## src/rtl/ram_burst_master.sv

```systemverilog
// ram_burst_master: command-driven initiator for one port of a dual-port RAM.
// Accepts single/burst write and read commands, and returns read data tagged
// with its address.
// Optional build macro RAM_BURST_MASTER_CHECK_EN adds a read-back compare
// (chk_err / chk_cnt) for burst-read commands.

module ram_burst_master #(
  parameter int  DATA_WIDTH = 16,
  parameter int  DATA_DEPTH = 256,
  parameter int  RD_LAT     = 1,
  localparam int AW         = $clog2(DATA_DEPTH)
) (
  input  logic                  clk,
  input  logic                  rst,
  input  logic                  cmd_valid,
  output logic                  cmd_ready,
  input  logic [1:0]            cmd_op,
  input  logic [AW-1:0]         cmd_addr,
  input  logic [AW:0]           cmd_len,
  input  logic [DATA_WIDTH-1:0] cmd_data,
  input  logic [DATA_WIDTH-1:0] cmd_step,
  output logic                  ram_we,
  output logic [AW-1:0]         ram_addr,
  output logic [DATA_WIDTH-1:0] ram_din,
  input  logic [DATA_WIDTH-1:0] ram_dout,
  output logic                  rd_valid,
  output logic [DATA_WIDTH-1:0] rd_data,
  output logic [AW-1:0]         rd_addr,
`ifdef RAM_BURST_MASTER_CHECK_EN
  output logic                  chk_err,
  output logic [AW:0]           chk_cnt,
`endif
  output logic                  done
);

  localparam logic [AW:0]   MAX_LEN      = (AW+1)'(DATA_DEPTH);
  localparam logic [AW-1:0] LAST_ADDR    = AW'(DATA_DEPTH - 1);
  localparam logic [2:0]    DRAIN_CYCLES = 3'(RD_LAT);

  typedef enum logic [2:0] {
    ST_IDLE,
    ST_WR,
    ST_RD,
    ST_DRAIN,
    ST_DONE
  } state_t;

  state_t state_q, state_d;

  logic [AW:0]           remain_q, remain_d;
  logic [2:0]            drain_q, drain_d;
  logic [DATA_WIDTH-1:0] step_q, step_d;
  logic                  ram_we_q, ram_we_d;
  logic [AW-1:0]         ram_addr_q, ram_addr_d;
  logic [DATA_WIDTH-1:0] ram_din_q, ram_din_d;
  logic                  rd_issue_q, rd_issue_d;

  logic [RD_LAT-1:0]          pipe_vld_q, pipe_vld_d;
  logic [RD_LAT-1:0][AW-1:0]  pipe_addr_q, pipe_addr_d;

  logic                  accept;
  logic [AW:0]           eff_len;
  logic [AW-1:0]         next_addr;

`ifdef RAM_BURST_MASTER_CHECK_EN
  logic [1:0]            op_q, op_d;
  logic [DATA_WIDTH-1:0] exp_q, exp_d;
  logic                  chk_err_q, chk_err_d;
  logic [AW:0]           chk_cnt_q, chk_cnt_d;
`endif

  // Command acceptance, effective burst length and wrapping address increment.
  always_comb begin
    accept = cmd_valid && (state_q == ST_IDLE) && !rst;
    if (!cmd_op[1]) begin
      eff_len = (AW+1)'(1);
    end else if (cmd_len > MAX_LEN) begin
      eff_len = MAX_LEN;
    end else begin
      eff_len = cmd_len;
    end
    if (ram_addr_q == LAST_ADDR) begin
      next_addr = '0;
    end else begin
      next_addr = ram_addr_q + AW'(1);
    end
  end

  // State register plus all datapath flops; reset flushes the read pipeline.
  always_ff @(posedge clk) begin
    if (rst) begin
      state_q     <= ST_IDLE;
      remain_q    <= '0;
      drain_q     <= '0;
      step_q      <= '0;
      ram_we_q    <= 1'b0;
      ram_addr_q  <= '0;
      ram_din_q   <= '0;
      rd_issue_q  <= 1'b0;
      pipe_vld_q  <= '0;
      pipe_addr_q <= '0;
`ifdef RAM_BURST_MASTER_CHECK_EN
      op_q        <= '0;
      exp_q       <= '0;
      chk_err_q   <= 1'b0;
      chk_cnt_q   <= '0;
`endif
    end else begin
      state_q     <= state_d;
      remain_q    <= remain_d;
      drain_q     <= drain_d;
      step_q      <= step_d;
      ram_we_q    <= ram_we_d;
      ram_addr_q  <= ram_addr_d;
      ram_din_q   <= ram_din_d;
      rd_issue_q  <= rd_issue_d;
      pipe_vld_q  <= pipe_vld_d;
      pipe_addr_q <= pipe_addr_d;
`ifdef RAM_BURST_MASTER_CHECK_EN
      op_q        <= op_d;
      exp_q       <= exp_d;
      chk_err_q   <= chk_err_d;
      chk_cnt_q   <= chk_cnt_d;
`endif
    end
  end

  // Next-state logic: IDLE -> WR/RD (or DONE for empty bursts), RD -> DRAIN -> DONE.
  always_comb begin
    state_d = state_q;
    case (state_q)
      ST_IDLE: begin
        if (accept) begin
          if (eff_len == '0) begin
            state_d = ST_DONE;
          end else if (cmd_op[0]) begin
            state_d = ST_RD;
          end else begin
            state_d = ST_WR;
          end
        end
      end
      ST_WR: begin
        if (remain_q <= (AW+1)'(1)) begin
          state_d = ST_DONE;
        end
      end
      ST_RD: begin
        if (remain_q <= (AW+1)'(1)) begin
          state_d = ST_DRAIN;
        end
      end
      ST_DRAIN: begin
        if (drain_q <= 3'd1) begin
          state_d = ST_DONE;
        end
      end
      ST_DONE: begin
        state_d = ST_IDLE;
      end
      default: begin
        state_d = ST_IDLE;
      end
    endcase
  end

  // Access generation: the first beat is loaded at acceptance so it appears the next cycle.
  always_comb begin
    remain_d   = remain_q;
    drain_d    = drain_q;
    step_d     = step_q;
    ram_we_d   = 1'b0;
    ram_addr_d = ram_addr_q;
    ram_din_d  = ram_din_q;
    rd_issue_d = 1'b0;
    case (state_q)
      ST_IDLE: begin
        if (accept) begin
          step_d   = cmd_step;
          remain_d = eff_len;
          if (eff_len != '0) begin
            ram_addr_d = cmd_addr;
            if (cmd_op[0]) begin
              rd_issue_d = 1'b1;
            end else begin
              ram_we_d  = 1'b1;
              ram_din_d = cmd_data;
            end
          end
        end
      end
      ST_WR: begin
        if (remain_q > (AW+1)'(1)) begin
          remain_d   = remain_q - (AW+1)'(1);
          ram_addr_d = next_addr;
          ram_din_d  = ram_din_q + step_q;
          ram_we_d   = 1'b1;
        end else begin
          remain_d = '0;
        end
      end
      ST_RD: begin
        if (remain_q > (AW+1)'(1)) begin
          remain_d   = remain_q - (AW+1)'(1);
          ram_addr_d = next_addr;
          rd_issue_d = 1'b1;
        end else begin
          remain_d = '0;
          drain_d  = DRAIN_CYCLES;
        end
      end
      ST_DRAIN: begin
        drain_d = drain_q - 3'd1;
      end
      default: begin
        remain_d = remain_q;
      end
    endcase
  end

  // Read-return delay line: tags each issued read with its address for RD_LAT cycles.
  always_comb begin
    pipe_vld_d     = pipe_vld_q;
    pipe_addr_d    = pipe_addr_q;
    pipe_vld_d[0]  = rd_issue_q;
    pipe_addr_d[0] = ram_addr_q;
    for (int k = 1; k < RD_LAT; k++) begin
      pipe_vld_d[k]  = pipe_vld_q[k-1];
      pipe_addr_d[k] = pipe_addr_q[k-1];
    end
  end

`ifdef RAM_BURST_MASTER_CHECK_EN
  // Burst read-back compare against the seed/step sequence, cleared per burst-read command.
  always_comb begin
    op_d      = op_q;
    exp_d     = exp_q;
    chk_err_d = chk_err_q;
    chk_cnt_d = chk_cnt_q;
    if (accept) begin
      op_d = cmd_op;
      if (cmd_op == 2'b11) begin
        exp_d     = cmd_data;
        chk_err_d = 1'b0;
        chk_cnt_d = '0;
      end
    end else if (pipe_vld_q[RD_LAT-1] && (op_q == 2'b11)) begin
      exp_d = exp_q + step_q;
      if (ram_dout != exp_q) begin
        chk_err_d = 1'b1;
        if (chk_cnt_q != '1) begin
          chk_cnt_d = chk_cnt_q + (AW+1)'(1);
        end
      end
    end
  end

  assign chk_err = chk_err_q;
  assign chk_cnt = chk_cnt_q;
`endif

  // Output decode: handshake and completion pulse are suppressed while reset is held.
  always_comb begin
    cmd_ready = (state_q == ST_IDLE) && !rst;
    done      = (state_q == ST_DONE) && !rst;
    ram_we    = ram_we_q;
    ram_addr  = ram_addr_q;
    ram_din   = ram_din_q;
    rd_valid  = pipe_vld_q[RD_LAT-1];
    rd_addr   = pipe_addr_q[RD_LAT-1];
    rd_data   = pipe_vld_q[RD_LAT-1] ? ram_dout : '0;
  end

endmodule

```

## config.mk

```make
export PLATFORM = ihp-sg13g2
export DESIGN_NAME = ram_burst_master
export DESIGN_NICKNAME = d
export VERILOG_FILES = /design/src/rtl/ram_burst_master.sv
export SDC_FILE = /design/constraint.sdc
export NUM_CORES = 1
export LEC_CHECK = 0
export BUFFER_PORTS_ARGS = -buffer_cell sg13g2_buf_2
export CAP_MARGIN = 20
export CORE_MARGIN = 20
export CORE_UTILIZATION = 45
export CTS_CLUSTER_DIAMETER = 50
export DETAILED_ROUTE_END_ITERATION = 10
export HOLD_SLACK_MARGIN = 0.1
export PLACE_DENSITY = 0.69
export SLEW_MARGIN = 5
export SYNTH_ARGS = -nofsm -noshare
export SYNTH_HDL_FRONTEND = slang
export SYNTH_SLANG_ARGS = --single-unit
```

## constraint.sdc

```tcl
create_clock -name clk -period 2.5 [get_ports clk]
set_clock_uncertainty 0.2 [all_clocks]
set_input_delay 0.75 -clock clk [delete_from_list [all_inputs] [get_ports clk]]
set_output_delay 0.75 -clock clk [all_outputs]
set_load 0.03 [all_outputs]
```

Yosys cells after proc, flatten, opt, wreduce, memory -nomap -nowiden. Cells that the tools add are included.

Register bits after elaboration: 66. Bits in latches: 0. RAM bits: 0. ROM bits: 0. Input port bits: 70. Output and inout port bits: 52. Memories kept: 0.

Add/subtract/negate cells: 4. Multipliers: 0. Divide/modulo/power cells: 0. Order comparisons: 4. Eq/ne operators: 14. Shift-type cells: 0. Mux-type cells: 34. Bitwise gates (word level): 0. Reduce and logical (&&, ||, !) cells: 18.

Operator list (number): $mux 16 (5); $mux 9 (4); $mux 8 (4); $pmux 16 s2 (1); $mux 3 (6); $pmux 9 s2 (1); $add 16x16->16 (1); $pmux 8 s2 (1); $ne 2x2->1 const B (7); $pmux 3 s4 (1); $gt 9x1->1 const B (1); $gt 9x9->1 const B (1); $le 9x1->1 const B (1); $logic_not 9->1 (1); $reduce_bool 9->1 (1); $sub 9x1->9 const B (1); $add 8x1->8 const B (1); $eq 8x8->1 const B (1); $reduce_and 4->1 (2); $mux 1 (7); $eq 3x2->1 const B (2); $pmux 3 s2 (1); $reduce_and 2->1 (3); $reduce_bool 2->1 (3); other kinds (12) (17).

Depth between registers and ports, before layout. Gate-level depths: netlist of run 1.

Depth in word-level cells: 7. Depth in mapped cells: 11.

Worst setup path before layout of run 1. OpenSTA, ideal clock, no wires.

Path kind: input to output. From: input rst. To: output done. Data arrival time: 1.373 ns. Required time: 1.550 ns. Setup slack: 0.177 ns. Cell stages on the path: 3. Cells stage by stage: buf_16 > buf_1 > nor4_1.

Word-level cells in the longest chain between the ends: 2.

Ends and longest elaborated chain: start: declaration (RTL line 14) `input logic rst,`; $logic_not 1->1 (RTL line 265) `done = (state_q == ST_DONE) && !rst;`; $logic_and 1x1->1 (RTL line 265); end: declaration (RTL line 33) `output logic done`.

Every way passes these cells.

Final worst setup path of run 1. Same ends and word-level chain as after synthesis.

==> metrics.txt, run 1 <==
status=finished, violations left; violated checks=fanout limit; unrepaired setup endpoints after global routing=false; worst-margin pin slew=roughly 430 ps; antenna viol nets, final=0; crit path DAT=1250 ps; largest cells by area after synthesis=dfrbpq_1 39%, nand2_1 6.5%, o21ai_1 5.5%, a21oi_1 4.8%, a22oi_1 4.3%; maximum clock path buffer count=2; worst path cell trace=buf_2, nor4_1, buf_2; core area=approximately 18000 sq um; cts bufs inserted=17; post-synth top area cell=dfrbpq_1; Die ar.=around 31000 sq um; ant diodes=0; internal power=0.00291 W; Clock Latency Late Sink=roughly 330 ps; I/O pin count=~120; Reg power frac=0.429; routability cong.=approximately 0.60; CTS H-tree lvls=4; # DRC=0; Setup crit start kind=input port; r2r endpoint=ram_din[6]; Layout Area Growth over Synthesis=22.6%; r2r startpoint=state_q[1]; CTS tree=built; WP buf/inv=2; Reg area=3230 sq um; # clock sinks=66; global-route wire length before repair=~29000 um; final wirelength=19000 um; simple-gate area share of the yosys netlist=0.286; largest net degree at the start of global routing=17; Rel. slew slack=0.828; hold path start=ram_addr[7]; fillers=about 1100; number of global-route vias before repair=4553; Synth Instances=a little under 600; CTS root buf=buf_4; clock-pin slew on the worst setup and hold paths=30 ps; Yosys warning count=1; cell family contributing the most delay on the critical path=buffers and inverters; Final min period=between 2000 and 2500 ps; Worst path slowest cell=nor4_1; Worst Setup EP=done; final slew viol count=0; flop2flop setup slack=around 540 ps; DR vias/cell=roughly 5.7; syn_area_per_cell=between 10 and 15 sq um; DR vias=4600; Post-CTS Setup Bufs=0; drt initial violations=204; largest family of logic cells by synthesized area=simple AND/OR/NAND/NOR gates; Max Cap Viol=0; compound-cell area share of the yosys netlist=0.191; post-layout util=0.567; n_taps=0; Hold Vio Cnt, Final=0; Worst setup startpoint=rst; switching share of power=0.352; leakage power=521 nW; Synth top area share=0.392; ratio of cells with drive above 1 in the final layout=0.193; max-fanout violation count=1; Crit Path Class=in -> out; setup tns final=0 ps; P_sw=roughly 0.0016 W; Initial Util=0.463; XOR/XNOR share of the synthesized area=0.0352; Crit. path cell count=3; GRT Overall Usage=0.0823; Combinational Power Share=0.385; Die W=roughly 180 um; Seq cells post-synth=66; post-layout net count=between 800 and 900; IO Port Bufs=121; Worst Path Required=1550 ps; global route total overflow=0; peak supply drop=~0.0061 V; Worst Path Max Fanout=5; Synth cell types=42; Mapped Area=a little over 8000 sq um; drt wl/cell=23.5 um; hpwl dp=about 15000 um; Clock power frac=0.186; Worst Reg-to-Reg Cells=9; PD cells=around 440 nW/um^2; num rows=35; period utilization=0.878; Fmax=455 MHz; worst hold path type=reg -> reg; Slowest Stage Delay on Critical Path=approximately 220 ps; register area share after synthesis=0.392; mux contribution to synthesized area=0.00879; crit-path most repeated cell=buf_2; drt first pass iters=4; final setup violation count=0; initial antenna violation count=0; Die Ht=between 150 and 200 um; Synth Flop Type=dfrbpq_1; multi-input logic area=approximately 4300 sq um; Worst setup EP type=primary output
cells in the final DEF, fill, tap and decap left out, drive strengths merged:
cell	count
o21ai	50
a22oi	33
xnor2	18
inv	44
and4	5
tiehi	66
or4	7
xor2	2
or2	5
nor3	20
and2	37
dfrbpq	66
nand3	12
nand2	75
nor2	51
mux2	4
nand2b	10
or3	2
nor2b	17
a21o	14
nand3b	2
a221oi	11
buf	186
and3	5
nor4	11
dlygate4sd3	1
nand4	7
a21oi	46
logic make-up after synthesis:
logic type / after synthesis
multiplexers: 4
flip-flops: 66
XOR/XNOR: 20
AO/OA/AOI/OAI: 154
AND/OR/NAND/NOR: 266
other: 1
buffers and inverters: 74
final cells by class:
cell class              count  area share
clock buffers              17      0.0387
clock inverters            14     0.00753
inverters                  30      0.0167
multi-input cells         444       0.425
flip-flops and latches     66       0.320
tie cells                  66      0.0473
repair buffers            170       0.145
metrics by stage:
stage                     std cells  hold slack [ps]  power, W  setup WS [ps]  area, sq um
after floorplan                 650             46.4   0.00326            177         8730
after detailed placement        775             58.0   0.00364            111         9630
after CTS                       807              113   0.00450            301        10100
after global routing            807              128   0.00476            291        10100
after global placement          775             54.6   0.00360            148         9630
final                           807              109   0.00448            304        10100
per-layer routing:
metal | wire length, um | track usage | part of all wire
Metal2 | 9900 | 0.206 | 0.52
Metal3 | 8670 | 0.132 | 0.46
Metal4 | 389 | 0 | 0.021
Metal5 | 5 | 0 | 0.00026
sequential cells by signal (all words and copies together), names as in the netlist:
| name | cells |
|---|---|
| ram_addr | 8 |
| ram_we | 1 |
| drain_q | 3 |
| step_q | 16 |
| pipe_vld_d | 1 |
| ram_din | 16 |
| state_q | 3 |
| rd_valid | 1 |
| remain_q | 9 |
| rd_addr | 8 |
synth_stat cells, types with 12 or more instances:
cell type and number:
inv_1 29, a21oi_1 44, a21o_1 14, nor2_1 49
buf_1 23, nand2_1 74, dfrbpq_1 66, o21ai_1 50
nor2b_1 17, and2_1 36, nand3_1 12, xnor2_1 18
a22oi_1 33, nor3_1 20
tightest hold or removal path, stage by stage, from the launching register on:
cell and delay [ps]:
dfrbpq_1 190, inv_1 50, nor2_1 40
power by group through the flow:
stage / Sequential [W] / Clock (W) / Combinational [W]
finish: 0.00192 / 0.000834 / 0.00173
global route: 0.00195 / 0.000902 / 0.00191
CTS: 0.00192 / 0.000856 / 0.00172
detailed placement: 0.00194 / 0 / 0.00170
global placement: 0.00193 / 0 / 0.00168
floorplan: 0.00200 / 0 / 0.00126
worst min path at each step:
| stage | cells past startpoint | slack [ps] | to |
|---|---|---|---|
| after floorplan | 1 | 50 | rd_valid |
| after global placement | 1 | 50 | rd_valid |
| after detailed placement | 1 | 60 | rd_valid |
| after CTS | 1 | 110 | rd_addr[5] |
| after global routing | 1 | 130 | rd_addr[5] |
| final | 2 | 110 | rd_addr[7] |
what timing repair did:
item | in CTS | in global routing
gates resized for setup | 0 | 0
hold buffers | 1 | 0
endpoints found under the hold margin | 1 | 0
Power figures use the tool's default switching activity.
==> run 2: changes to the inputs <==
--- a/config.mk
+++ b/config.mk
@@ -7,13 +7,13 @@
 export LEC_CHECK = 0
 export BUFFER_PORTS_ARGS = -buffer_cell sg13g2_buf_2
 export CAP_MARGIN = 20
-export CORE_MARGIN = 20
-export CORE_UTILIZATION = 45
+export CELL_PAD_IN_SITES_DETAIL_PLACEMENT = 1
+export CELL_PAD_IN_SITES_GLOBAL_PLACEMENT = 1
+export CORE_UTILIZATION = 42
 export CTS_CLUSTER_DIAMETER = 50
 export DETAILED_ROUTE_END_ITERATION = 10
 export HOLD_SLACK_MARGIN = 0.1
-export PLACE_DENSITY = 0.69
-export SLEW_MARGIN = 5
+export PLACE_DENSITY = 0.82
 export SYNTH_ARGS = -nofsm -noshare
 export SYNTH_HDL_FRONTEND = slang
 export SYNTH_SLANG_ARGS = --single-unit
==> run 2 against run 1 <==
The flow still finishes with violations (fanout limit). Maximum frequency shrank 1.5%. Final area rose by 3.7%. First-iteration DRC count is 63% higher. Routed wire length increased by 14%. Utilization decreased by 1.5 points. Cell count grew 0.25%. Largest power group unchanged. Hold slack better by 2.8 ps. Via count increased by 3.7%. Power grew 14%. Largest cell class unchanged. Clock power is 65% higher. Flip-flop and latch count did not move.
==> metrics.txt, run 2 (synthesis gave the netlist of run 1 again) <==
initial antenna violation count=0; final wirelength=roughly 22000 um; largest net degree at the start of global routing=17; setup tns final=0 ps; Max Cap Viol=0; drt wl/cell=between 20 and 30 um; Hold Vio Cnt, Final=0; final slew viol count=0; maximum clock path buffer count=2; Initial Util=0.434; Final min period=2230 ps; n_taps=0; ant diodes=0; violated checks=fanout limit; final cell count without fillers=between 800 and 900; worst-margin pin slew=408 ps; crit path DAT=between 2000 and 2500 ps; leakage power=505 nW; unrepaired setup endpoints after global routing=false; status=finished, violations left; global-route wire length before repair=roughly 34000 um; Setup WS post-layout=270 ps; Fmax=about 450 MHz; hpwl dp=about 17000 um; post-layout net count=867; Worst setup EP type=flip-flop; Crit Path Class=in -> reg; drt initial violations=between 300 and 400; commonest non-fill, non-tap cells in the layout=121 x buf_2, 74 x nand2_1, 66 x dfrbpq_1, 66 x tiehi; global route total overflow=0; IO Port Bufs=121; DR vias=approximately 4800; Clock Latency Late Sink=around 290 ps; DR vias/cell=around 5.9; Layout Area Growth over Synthesis=27.1%; # DRC=0; period utilization=0.892; Worst Path Required=about 2500 ps; fillers=1388; Final Instance Area=~10000 sq um; most common cell after layout, fill and taps aside=buf_2; Cells after DPL=just under 800; max-fanout violation count=1; final setup violation count=0; routability cong.=0.556; CTS H-tree lvls=4; PD cells=roughly 500 nW/um^2; Rel. slew slack=0.837; cts bufs inserted=17; Die Ht=about 180 um; drt first pass iters=4; I/O pin count=122; core area=19000 sq um; Post-CTS Setup Bufs=0; CTS tree=built; dpl ws=5.85 ps; Setup crit start kind=input port; # clock sinks=66; number of global-route vias before repair=4859; Die ar.=30700 sq um; Die W=roughly 180 um; num rows=36; ratio of cells with drive above 1 in the final layout=0.192; worst hold path type=reg -> reg; antenna viol nets, final=0; GRT Overall Usage=0.0955; placed cell areas=between 9000 and 10000 sq um; Worst Path Max Fanout=7; CTS root buf=buf_8; clock-pin slew on the worst setup and hold paths=30 ps; peak supply drop=0.0139 V
## run 2: changes by cell type in the layout (fill, tap and decap cells not counted), sizes merged
cell / change
buf: +2
## run 2: path summary, 6_finish.rpt
| check | startpoint | endpoint | slack, ps | cells after the start |
|---|---|---|---|---|
| max | cmd_len[4] | ram_din[13] | 270 | 9 |
| min | state_q[1] | ram_we | 110 | 1 |
| max reg2reg | step_q[4] | ram_din[15] | 450 | 9 |
| min reg2reg | state_q[1] | ram_we | 110 | 1 |
## run 2: cell type report
cell class	count	area, sq um	area share
sequential	66	3230	0.308
clock inverter	14	76.2	0.00727
clock buffer	17	749	0.0714
inverter	30	169	0.0161
timing repair buffer	172	1480	0.141
tie	66	479	0.0457
multi-input combinational	444	4310	0.410
## run 2: stage by stage
stage               hold slack [ps]  power, W  utilization
CTS                             115   0.00513        0.552
finish                          112   0.00510        0.552
floorplan                      46.4   0.00326            -
global route                    134   0.00539        0.552
global placement               53.0   0.00362        0.508
detailed placement             59.0   0.00371        0.508
## run 2: timing repair
action | in CTS | in global routing
resized for setup | 0 | 0
hold buffers | 1 | 0
hold endpoints to repair | 1 | 0
## run 2: power breakdown
| part | internal (W) | switching (W) |
|---|---|---|
| combinational | 0.000644 | 0.00115 |
| sequential | 0.00176 | 0.000164 |
| clock | 0.000973 | 0.000408 |
| total | 0.00338 | 0.00172 |
## run 2: worst max-delay path, stage by stage
cell and delay (ps):
buf_2 70, nor4_1 220, and4_1 280, nor2_1 80, a22oi_1 330, or4_1 200, o21ai_1 70, nor3_1 110
a21oi_1 90
## run 2: metal layers
layer   track usage  up-vias  wire length (um)
Metal1            -     2455                 -
Metal5            0        -                 0
Metal3        0.134      116              8840
Metal2        0.262     2198             12100
Metal4      0.00162        0               660
